File: src/rtl/stopwatch_pkg.sv
`default_nettype none
// +--------------------------------------------------------------------+
// | Module : stopwatch_pkg                                              |
// | Brief  : Mode encodings shared with the timer, debounce default     |
// | Rev    : 1.0                                                        |
// +--------------------------------------------------------------------+
package stopwatch_pkg;

    typedef enum logic [1:0] {
        S_IDLE = 2'b00,
        S_RUN  = 2'b01,
        S_LAP  = 2'b10,
        S_STOP = 2'b11
    } sw_state_t;

    localparam int c_db_cycles = 3;

endpackage
`default_nettype wire

File: src/rtl/btn_debounce.sv
`default_nettype none
// +--------------------------------------------------------------------+
// | Module : btn_debounce                                               |
// | Brief  : 2-flop synchroniser, stability counter, rising-edge pulse  |
// | Rev    : 1.0                                                        |
// +--------------------------------------------------------------------+
module btn_debounce
    import stopwatch_pkg::*;
#(
    parameter int DB_CYCLES = c_db_cycles
) (
    input  logic msclk,
    input  logic rst_n,
    input  logic btn,
    output logic pulse
);

    localparam logic [7:0] c_db_last = 8'(DB_CYCLES - 1);

    logic       r_sync1;
    logic       r_sync2;
    logic       r_level;
    logic [7:0] r_cnt;
    logic       r_pulse;

    always_ff @(posedge msclk or negedge rst_n) begin
        if (!rst_n) begin
            r_sync1 <= 1'b0;
            r_sync2 <= 1'b0;
            r_level <= 1'b0;
            r_cnt   <= 8'd0;
            r_pulse <= 1'b0;
        end else begin
            r_sync1 <= btn;
            r_sync2 <= r_sync1;
            r_pulse <= 1'b0;
            if (r_sync2 != r_level) begin
                // Accept the new level on the DB_CYCLES-th consecutive mismatch
                if (r_cnt == c_db_last) begin
                    r_level <= r_sync2;
                    r_cnt   <= 8'd0;
                    r_pulse <= r_sync2;
                end else begin
                    r_cnt <= r_cnt + 8'd1;
                end
            end else begin
                r_cnt <= 8'd0;
            end
        end
    end

    assign pulse = r_pulse;

endmodule
`default_nettype wire

File: src/rtl/stopwatch_ctrl.sv
`default_nettype none
// +--------------------------------------------------------------------+
// | Module : stopwatch_ctrl                                             |
// | Brief  : Button debounce, mode FSM and lap-hold display registers   |
// | Rev    : 1.0                                                        |
// +--------------------------------------------------------------------+
module stopwatch_ctrl
    import stopwatch_pkg::*;
#(
    parameter int DB_CYCLES = c_db_cycles
) (
    input  logic       msclk,
    input  logic       rst_n,
    input  logic       btn_start,
    input  logic       btn_lap,
    input  logic [7:0] ms_in,
    input  logic [7:0] s_in,
    input  logic [7:0] m_in,
    output logic [1:0] state,
    output logic       running,
    output logic [7:0] disp_ms,
    output logic [7:0] disp_s,
    output logic [7:0] disp_m
);

    logic      w_start_p;
    logic      w_lap_p;
    sw_state_t r_state;
    logic [7:0] r_disp_ms;
    logic [7:0] r_disp_s;
    logic [7:0] r_disp_m;

    btn_debounce #(.DB_CYCLES(DB_CYCLES)) u_db_start (
        .msclk (msclk),
        .rst_n (rst_n),
        .btn   (btn_start),
        .pulse (w_start_p)
    );

    btn_debounce #(.DB_CYCLES(DB_CYCLES)) u_db_lap (
        .msclk (msclk),
        .rst_n (rst_n),
        .btn   (btn_lap),
        .pulse (w_lap_p)
    );

    always_ff @(posedge msclk or negedge rst_n) begin
        if (!rst_n) begin
            r_state   <= S_IDLE;
            r_disp_ms <= 8'd0;
            r_disp_s  <= 8'd0;
            r_disp_m  <= 8'd0;
        end else begin
            // Display freezes only while in LAP; the RUN->LAP edge itself captures
            if (r_state != S_LAP) begin
                r_disp_ms <= ms_in;
                r_disp_s  <= s_in;
                r_disp_m  <= m_in;
            end
            // start_p has priority over a coincident lap_p
            if (w_start_p) begin
                case (r_state)
                    S_IDLE:  r_state <= S_RUN;
                    S_RUN:   r_state <= S_STOP;
                    S_LAP:   r_state <= S_STOP;
                    default: r_state <= S_RUN;
                endcase
            end else if (w_lap_p) begin
                case (r_state)
                    S_RUN:   r_state <= S_LAP;
                    S_LAP:   r_state <= S_RUN;
                    S_STOP:  r_state <= S_IDLE;
                    default: r_state <= S_IDLE;
                endcase
            end
        end
    end

    assign state   = r_state;
    assign running = (r_state == S_RUN) || (r_state == S_LAP);
    assign disp_ms = r_disp_ms;
    assign disp_s  = r_disp_s;
    assign disp_m  = r_disp_m;

endmodule
`default_nettype wire
File: config.mk
export PLATFORM = ihp-sg13g2
export DESIGN_NAME = stopwatch_ctrl
export DESIGN_NICKNAME = d
export VERILOG_FILES = /design/src/rtl/stopwatch_pkg.sv /design/src/rtl/btn_debounce.sv /design/src/rtl/stopwatch_ctrl.sv
export SDC_FILE = /design/constraint.sdc
export NUM_CORES = 1
export LEC_CHECK = 0
export BUFFER_PORTS_ARGS = -buffer_cell sg13g2_buf_2
export CAP_MARGIN = 20
export CORE_ASPECT_RATIO = 0.9
export CORE_MARGIN = 20
export CORE_UTILIZATION = 45
export DETAILED_ROUTE_END_ITERATION = 8
export GPL_ROUTABILITY_DRIVEN = 0
export PLACE_DENSITY_LB_ADDON = 0.05
export RECOVER_POWER = 25
export SETUP_SLACK_MARGIN = 0.3
export SYNTH_ARGS = -nofsm -noshare
export SYNTH_HDL_FRONTEND = slang
export SYNTH_HIERARCHICAL = 1
export SYNTH_SLANG_ARGS = --single-unit
File: constraint.sdc
create_clock -name msclk -period 1.1 [get_ports msclk]
set_clock_uncertainty 0.1 [all_clocks]
set_input_delay 0.22 -clock msclk [delete_from_list [all_inputs] [get_ports msclk]]
set_output_delay 0.22 -clock msclk [all_outputs]
set_load 0.02 [all_outputs]
==> results of run 1 <==
## synthesized netlist by cell type (all sizes together), types with 4 or more instances
library cell,number
a221oi,6
and2,4
buf,5
dfrbpq,50
inv,6
mux2,27
nand2b,13
nand4,6
nor2,6
nor3,4
xnor2,4
xor2,7
## stage by stage
step | hold slack [ns] | total power (W) | setup WS (ns)
2_1_floorplan | 0.0836 | 0.00403 | 0.148
3_5_place_dp | 0.0865 | 0.00440 | 0.0825
4_1_cts | 0.0675 | 0.00583 | 0.0897
3_3_place_gp | 0.0856 | 0.00437 | 0.110
5_1_grt | 0.0573 | 0.00626 | 0.0556
6_report | 0.0817 | 0.00602 | 0.115
## per-layer routing
| metal | track usage | wire, um | part of all wire | up-vias |
|---|---|---|---|---|
| Metal1 | - | - | - | 861 |
| Metal2 | 0.146 | 4220 | 0.59 | 698 |
| Metal3 | 0.0873 | 2930 | 0.41 | 16 |
| Metal4 | 0 | 51 | 0.0071 | 0 |
| Metal5 | 0 | 0 | 0 | - |
## final timing paths
| path | to | slack [ns] | cells past startpoint |
|---|---|---|---|
| max | running | 0.12 | 2 |
| min | disp_s[0]$_DFFE_PN0P_ | 0.08 | 2 |
| max reg2reg | u_db_lap/r_level$_DFFE_PN0P_ | 0.12 | 3 |
| min reg2reg | u_db_start/r_sync2$_DFF_PN0_ | 0.10 | 0 |
| max in group asynchronous | u_db_start/r_cnt[2]$_DFF_PN0_ | 0.21 | 3 |
| min in group asynchronous | u_db_lap/r_cnt[3]$_DFF_PN0_ | 0.18 | 1 |
## where the power goes
group          switching [W]  internal, W
Combinational       0.000727      0.00132
Clock               0.000386     0.000328
Sequential          0.000220      0.00303
## kinds of logic (layout without fill, tap and decap cells)
kind of cell / Yosys count / count (layout) / synth area share
compound gates: 8 / 8 / 0.0271
xor+xnor: 11 / 11 / 0.0410
buf+inv: 11 / 143 / 0.0415
flops: 50 / 50 / 0.630
mux: 27 / 27 / 0.128
simple gates: 51 / 51 / 0.132
## final cells by class
type                       count  area share
clock inverter                 6     0.00583
sequential                    50       0.450
multi-input combinational     97       0.239
inverter                       6     0.00583
timing repair buffer         121       0.275
clock buffer                  10      0.0246
## flip-flops by register name (all words and copies together), names as in the netlist, 2 cells and up
register / count
u_db_start/r_cnt: 8
disp_s: 8
disp_ms: 8
disp_m: 8
u_db_lap/r_cnt: 8
state: 2
## worst register-to-register path: stages, from the launching register on
cell and delay (ns):
dfrbpq_1 0.19, or4_1 0.21, nor4_2 0.16, mux2_1 0.20
## what timing repair did
| item | in CTS | in global routing |
|---|---|---|
| hold buffers | 2 | 0 |
| setup buffers | 35 | 16 |
| endpoints found under the setup margin | 72 | 72 |
| resized for setup | 73 | 21 |
| endpoints found under the hold margin | 2 | 0 |
| pin swaps | 8 | 12 |
==> reports/qor.csv, run 1 <==
metric,value,unit
FILL cells,363,
synth top area cells,"dfrbpq_1 63%, mux2_1 10%, nand2b_1 3.0%, xor2_1 2.6%, mux2_2 2.6%",
worst-path maximum fanout,2,
required time worst endpoint,0.78,ns
Tcrit/Tclk final,0.895,
Setup CP Type,flop to output port,
Area Overhead vs Synth,43.9,%
drt first-iter violations,78,
Ys Warns,5,
CP Buf/Inv Count,1,
"CP delay by family, top",flip-flops,
Sum Neg Setup Slack,0,ns
Worst path max stage delay,0.21,ns
Die H,128,um
Max Cap Violations,0,
Gate Count Post-Synth,158,
global-route wire length before repair,10900,um
Worst Tran Pin Value,0.210,ns
Leak,209,nW
CTS Buf Count,9,
RSZ-0062 raised after global routing,yes,
Vias/cell,5.43,
syn avg cell area,24.6,um2
clk slew on worst S/H paths,0.05,ns
share of the synthesized area in the top cell type,0.630,
Min-Delay Path Class,input pin to flop,
Critical Path Start,state[0]$_DFFE_PN0P_,
initial antenna violation count,0,
CTS Root Cell,buf_4,
slowest CP cell,dfrbpq_2,
Synth Register Bits,50,
vias in the first global route,1684,
remaining antenna violation count after routing,0,
max-fanout violation count,0,
Worst Path Arrival,0.66,ns
Tapcells,0,
Post-DP Area,4440,um2
PwrDens,1070,nW/um2
Worst Setup Start Kind,flop,
Antenna Cells,0,
area of the multi-input gates,1340,um2
Ports,55,
nets,313,
"most common cell after layout, fill and taps aside",buf_1,
total iterations of the first detailed-routing run,4,
placed insts,221,
clock tree from TritonCTS,built,
DIE AREA,17700,um2
"commonest non-fill, non-tap cells in the layout","50 x buf_1, 39 x dfrbpq_2, 36 x buf_2",
fin crit period,0.985,ns
GRT overflow,0,
detailed-route wire length,7200,um
leading area contributor after synthesis,dfrbpq_1,
# setup viols final,0,
cell area after synthesis,3890,um2
Max VDD drop,9.24,mV
syn_nets,186,
endpoint type of the worst setup path,output port,
Port Buffers,54,
Sequential Area,2520,um2
origin of the critical flop-to-flop path,u_db_lap/r_cnt[6]$_DFF_PN0_,
H-tree levels,3,
Layout Cells excl Fill,290,
worst path cell trace,xor2_1 -> buf_2,
post-synthesis sequential area ratio,0.630,
Relative slew margins,0.916,
clk sinks,50,
CTS Buffer Depth,2,
Initial Util,0.480,
DRC viols,0,
largest net degree at the start of global routing,9,
hold path start,s_in[0],
FP Rows,22,
distinct cell type count after synthesis,25,
Final Hold Fails,0,
share of cells above drive strength 1,0.483,
post-detailed-route wirelength per cell,24.8,um
"Slew Viols, Final",0,
die width,138,um
Highest Clock Rate,1.02,GHz
clock latency on the worst-skew pair,0.23,ns
GRT Total Usage,0.0561,
post-detail-place hpwl,4860,um
Core ar.,8100,um2
"Top FF cell, synth",dfrbpq_1,
outcome,"finished, final reports clean",
share of the core filled with cells,0.691,
fin area,5600,um2
via count,1575,
(Power assumes the default switching activity.)
==> inputs of run 2 (changes only) <==
--- a/config.mk
+++ b/config.mk
@@ -9,7 +9,7 @@
 export CAP_MARGIN = 20
 export CORE_ASPECT_RATIO = 0.9
 export CORE_MARGIN = 20
-export CORE_UTILIZATION = 45
+export CORE_UTILIZATION = 35
 export DETAILED_ROUTE_END_ITERATION = 8
 export GPL_ROUTABILITY_DRIVEN = 0
 export PLACE_DENSITY_LB_ADDON = 0.05
==> reports/qor.csv, run 2 (synthesis results as in run 1) <==
metric,value,unit,change
Worst Path Arrival,1.01,ns,was 0.66 ns
"Slew Viols, Final",0,,unchanged
Port Buffers,54,,unchanged
detailed-route wire length,8020,um,was 7200 um
Worst Tran Pin Value,0.237,ns,was 0.210 ns
Vias/cell,5.53,,was 5.43
remaining antenna violation count after routing,0,,unchanged
total iterations of the first detailed-routing run,4,,unchanged
die width,151,um,was 138 um
RSZ-0062 raised after global routing,yes,,unchanged
DRC viols,0,,unchanged
DIE AREA,21200,um2,was 17700 um2
PwrDens,1070,nW/um2,about the same
# setup viols final,0,,unchanged
Final Hold Fails,0,,unchanged
global-route wire length before repair,11700,um,was 10900 um
max-fanout violation count,0,,unchanged
outcome,"finished, final reports clean",,unchanged
DRT Metal2 WL,4680,um,was 4220 um
worst-path maximum fanout,7,,was 2
Sum Neg Setup Slack,0,ns,unchanged
Ports,55,,unchanged
FILL cells,564,,was 363
DR WL Metal3,3130,um,was 2930 um
Relative slew margins,0.906,,was 0.916
Antenna Cells,0,,unchanged
area of the multi-input gates,1340,um2,unchanged
Total Power,0.00606,W,was 0.00602 W
Max VDD drop,11.2,mV,was 9.24 mV
GRT Total Usage,0.0512,,was 0.0561
fin crit period,0.997,ns,was 0.985 ns
endpoint type of the worst setup path,flop,,was output port
Leak,351,nW,was 209 nW
share of cells above drive strength 1,0.478,,was 0.483
FP Rows,25,,was 22
Tapcells,0,,unchanged
nets,320,,was 313
clock tree from TritonCTS,built,,unchanged
"commonest non-fill, non-tap cells in the layout","56 x buf_1, 40 x dfrbpq_2, 36 x buf_2",,"was 50 x buf_1, 39 x dfrbpq_2, 36 x buf_2"
post-route setup slack,0.103,ns,was 0.115 ns
Tcrit/Tclk final,0.907,,was 0.895
largest net degree at the start of global routing,9,,unchanged
post-detail-place hpwl,5350,um,was 4860 um
vias in the first global route,1740,,was 1684
via count,1643,,was 1575
required time worst endpoint,1.12,ns,was 0.78 ns
CP Buf/Inv Count,4,,was 1
Die H,140,um,was 128 um
worst path cell trace,buf_1 -> buf_2 -> nor2b_2 -> buf_8 -> buf_8 -> mux2_2,,was xor2_1 -> buf_2
clock latency on the worst-skew pair,0.23,ns,about the same
drt first-iter violations,75,,was 78
Setup CP Type,flop to flop,,was flop to output port
Max Cap Violations,0,,unchanged
Place WS,0.0792,ns,was 0.0825 ns
CTS Buf Count,9,,unchanged
GRT overflow,0,,unchanged
worst hold slack,0.0773,ns,was 0.0817 ns
"most common cell after layout, fill and taps aside",buf_1,,unchanged
CTS Root Cell,buf_4,,unchanged
slowest CP cell,dfrbpq_2,,unchanged
Core ar.,10500,um2,was 8100 um2
CTS Buffer Depth,2,,unchanged
Layout Cells excl Fill,297,,was 290
clk sinks,50,,unchanged
Detail Route Metal4 WL,212,um,was 51 um
Sequential Area,2520,um2,about the same
initial antenna violation count,0,,unchanged
placed insts,225,,was 221
Worst path max stage delay,0.20,ns,was 0.21 ns
CP dominant cell by count,buf_8,,
post-detailed-route wirelength per cell,27.0,um,was 24.8 um
Min-Delay Path Class,input pin to flop,,unchanged
Highest Clock Rate,1.00,GHz,was 1.02 GHz
Initial Util,0.371,,was 0.480
Area Overhead vs Synth,45.7,%,was 43.9%
"CP delay by family, top",buffers and inverters,,was flip-flops
Worst Setup Start Kind,flop,,unchanged
clk slew on worst S/H paths,0.05,ns,about the same
H-tree levels,3,,unchanged
==> run 2: cell count changes in the layout (fill, tap and decap cells not counted), sizes merged <==
cell  delta
buf      +7
==> run 2: timing repair <==
item	4_1_cts	5_1_grt
setup endpoints to repair	72	72
hold buffers	2	0
endpoints found under the hold margin	2	0
resized for setup	78	23
setup buffers	38	16
pin swaps	9	11
==> run 2: worst paths after layout <==
kind | from | slack [ns] | end | cells past startpoint
worst min register to register | u_db_start/r_sync1$_DFF_PN0_ | 0.10 | u_db_start/r_sync2$_DFF_PN0_ | 0
worst max register to register | state[0]$_DFFE_PN0P_ | 0.10 | disp_ms[2]$_DFFE_PN0P_ | 6
min in group asynchronous | rst_n | 0.19 | disp_m[7]$_DFFE_PN0P_ | 1
worst max-delay path | state[0]$_DFFE_PN0P_ | 0.10 | disp_ms[2]$_DFFE_PN0P_ | 6
max in group asynchronous | rst_n | 0.25 | disp_ms[0]$_DFFE_PN0P_ | 3
worst min-delay path | m_in[3] | 0.08 | disp_m[3]$_DFFE_PN0P_ | 2
==> run 2: final cells by class <==
| class | count | area share |
|---|---|---|
| sequential | 50 | 0.445 |
| timing repair buffer | 128 | 0.283 |
| multi-input combinational | 97 | 0.236 |
| clock buffer | 10 | 0.0243 |
| clock inverter | 6 | 0.00576 |
| inverter | 6 | 0.00576 |
==> run 2: where the power goes <==
part	switching [W]	internal, W	total (W)
sequential	0.000233	0.00303	0.00326
clock	0.000399	0.000328	0.000727
combinational	0.000738	0.00133	0.00207
==> run 2: worst reg2reg max path: stages, from the launching register on <==
cell      delay (ns)
dfrbpq_2        0.20
buf_1           0.07
buf_2           0.07
nor2b_2         0.07
buf_8           0.11
buf_8           0.08
mux2_2          0.17
==> run 2: per-stage QoR <==
step	utilization	area, um2
floorplan	-	3930
global placement	0.423	4430
detailed placement	0.423	4430
CTS	0.520	5450
global route	0.541	5670
finish	0.541	5670
==> run 2: per-layer routing <==
layer   global-route usage  part of all wire  vias to the layer above
Metal1                   -                 -                      874
Metal2               0.131              0.58                      740
Metal3              0.0770              0.39                       29
Metal4             0.00236             0.026                        0
Metal5                   0                 0                        -
==> inputs of run 3 (changes only) <==
--- a/config.mk
+++ b/config.mk
@@ -13,7 +13,6 @@
 export DETAILED_ROUTE_END_ITERATION = 8
 export GPL_ROUTABILITY_DRIVEN = 0
 export PLACE_DENSITY_LB_ADDON = 0.05
-export RECOVER_POWER = 25
 export SETUP_SLACK_MARGIN = 0.3
 export SYNTH_ARGS = -nofsm -noshare
 export SYNTH_HDL_FRONTEND = slang
==> constraint.sdc (replaced) <==
create_clock -name msclk -period 1.1 [get_ports msclk]
set_clock_uncertainty 0.1 [all_clocks]
set_input_delay 0.055 -clock msclk [delete_from_list [all_inputs] [get_ports msclk]]
set_output_delay 0.055 -clock msclk [all_outputs]
set_load 0.02 [all_outputs]
==> reports/qor.csv, run 3 (synthesis results as in run 1) <==
metric,value,unit,change
outcome,"finished, final reports clean",,unchanged
share of cells above drive strength 1,0.388,,was 0.478
post-detail-place hpwl,5270,um,was 5350 um
post-route setup slack,0.115,ns,was 0.103 ns
Core ar.,10500,um2,unchanged
clk slew on worst S/H paths,0.05,ns,about the same
global-route wire length before repair,11500,um,was 11700 um
DRC viols,0,,unchanged
FILL cells,584,,was 564
clock latency on the worst-skew pair,0.23,ns,about the same
post-detailed-route wirelength per cell,25.8,um,was 27.0 um
largest net degree at the start of global routing,9,,unchanged
Tcrit/Tclk final,0.896,,was 0.907
fin crit period,0.985,ns,was 0.997 ns
required time worst endpoint,1.11,ns,was 1.12 ns
FP Rows,25,,unchanged
Place WS,0.0924,ns,was 0.0792 ns
Sum Neg Setup Slack,0,ns,unchanged
R2R Setup Slk,0.11,ns,was 0.10 ns
total iterations of the first detailed-routing run,4,,unchanged
worst-path maximum fanout,3,,was 7
CTS Buf Count,9,,unchanged
initial antenna violation count,0,,unchanged
Die H,140,um,unchanged
Leak,360,nW,was 351 nW
Area Overhead vs Synth,38.0,%,was 45.7%
PwrDens,1020,nW/um2,was 1070 nW/um2
DR WL Metal3,3090,um,was 3130 um
drt first-iter violations,55,,was 75
endpoint type of the worst setup path,flop,,unchanged
# setup viols final,0,,unchanged
max-fanout violation count,0,,unchanged
Tapcells,0,,unchanged
Port Buffers,54,,unchanged
"commonest non-fill, non-tap cells in the layout","59 x buf_2, 35 x dfrbpq_1, 27 x dlygate4sd3_1",,"was 56 x buf_1, 40 x dfrbpq_2, 36 x buf_2"
Max Cap Violations,0,,unchanged
DRT Metal2 WL,4270,um,was 4680 um
DIE AREA,21200,um2,unchanged
CTS Buffer Depth,2,,unchanged
via count,1593,,was 1643
Final Hold Fails,0,,unchanged
GRT overflow,0,,unchanged
Max VDD drop,5.49,mV,was 11.2 mV
Antenna Cells,0,,unchanged
Highest Clock Rate,1.01,GHz,was 1.00 GHz
Detail Route Metal4 WL,28,um,was 212 um
RSZ-0062 raised after global routing,yes,,unchanged
remaining antenna violation count after routing,0,,unchanged
H-tree levels,3,,unchanged
Worst Setup Start Kind,flop,,unchanged
"most common cell after layout, fill and taps aside",buf_2,,was buf_1
Worst Path Arrival,1.00,ns,was 1.01 ns
"Slew Viols, Final",0,,unchanged
Min-Delay Path Class,input pin to async pin,,was input pin to flop
Ports,55,,unchanged
clock tree from TritonCTS,built,,unchanged
detailed-route wire length,7390,um,was 8020 um
die width,151,um,unchanged
vias in the first global route,1726,,was 1740
GRT Total Usage,0.0495,,was 0.0512
Worst Tran Pin Value,0.192,ns,was 0.237 ns
Initial Util,0.371,,unchanged
clk sinks,50,,unchanged
Relative slew margins,0.923,,was 0.906
nets,309,,was 320
Vias/cell,5.57,,was 5.53
Setup CP Type,flop to flop,,unchanged
CTS Root Cell,buf_4,,unchanged
## run 3: what timing repair did
item	in CTS	in global routing
endpoints found under the setup margin	46	47
hold endpoints to repair	28	0
pin swaps	9	6
hold buffers	27	0
setup buffers	19	0
resized for setup	33	6
## run 3: per-layer routing
metal / GRT usage / vias to the layer above / part of all wire
Metal3: 0.0774 / 6 / 0.42
Metal2: 0.125 / 731 / 0.58
Metal4: 0 / 0 / 0.0038
Metal1: - / 856 / -
Metal5: 0 / - / 0
## run 3: metrics by stage
stage	hold slack (ns)	area (um2)	total power (W)	std cells	utilization
floorplan	-0.0128	3930	0.00403	158	-
global placement	0.0474	4410	0.00438	224	0.421
detailed placement	0.0475	4410	0.00439	224	0.421
CTS	0.0397	5350	0.00549	286	0.510
global route	0.0260	5370	0.00572	286	0.512
finish	0.0381	5370	0.00547	286	0.512
## run 3: critical path, stage by stage (launching register included)
cell      delay (ns)
dfrbpq_2        0.19
or4_1           0.22
nor4_2          0.16
mux2_1          0.20
## run 3: final timing paths
kind / start / end / cells past startpoint
worst min-delay path: rst_n / u_db_lap/r_cnt[6]$_DFF_PN0_ / 2
worst min register to register: u_db_lap/r_sync1$_DFF_PN0_ / u_db_lap/r_sync2$_DFF_PN0_ / 0
worst max register to register: u_db_start/r_cnt[4]$_DFF_PN0_ / u_db_start/r_level$_DFFE_PN0P_ / 3
min in group msclk: u_db_lap/r_sync1$_DFF_PN0_ / u_db_lap/r_sync2$_DFF_PN0_ / 0
max in group asynchronous: rst_n / disp_m[2]$_DFFE_PN0P_ / 2
worst max-delay path: u_db_start/r_cnt[4]$_DFF_PN0_ / u_db_start/r_level$_DFFE_PN0P_ / 3
## run 3: cell type report
class                           count  area (um2)  share of cell area
Clock inverter                      6        32.7             0.00608
Inverter                            6        32.7             0.00608
Clock buffer                       10         138              0.0257
Sequential cell                    50        2480               0.461
Timing Repair Buffer              117        1380               0.257
Multi-Input combinational cell     97        1310               0.244
## run 3: power breakdown
group	switching [W]	total, W	internal [W]
sequential	0.000208	0.00319	0.00298
clock	0.000397	0.000726	0.000328
combinational	0.000634	0.00156	0.000925
total	0.00124	0.00547	0.00423
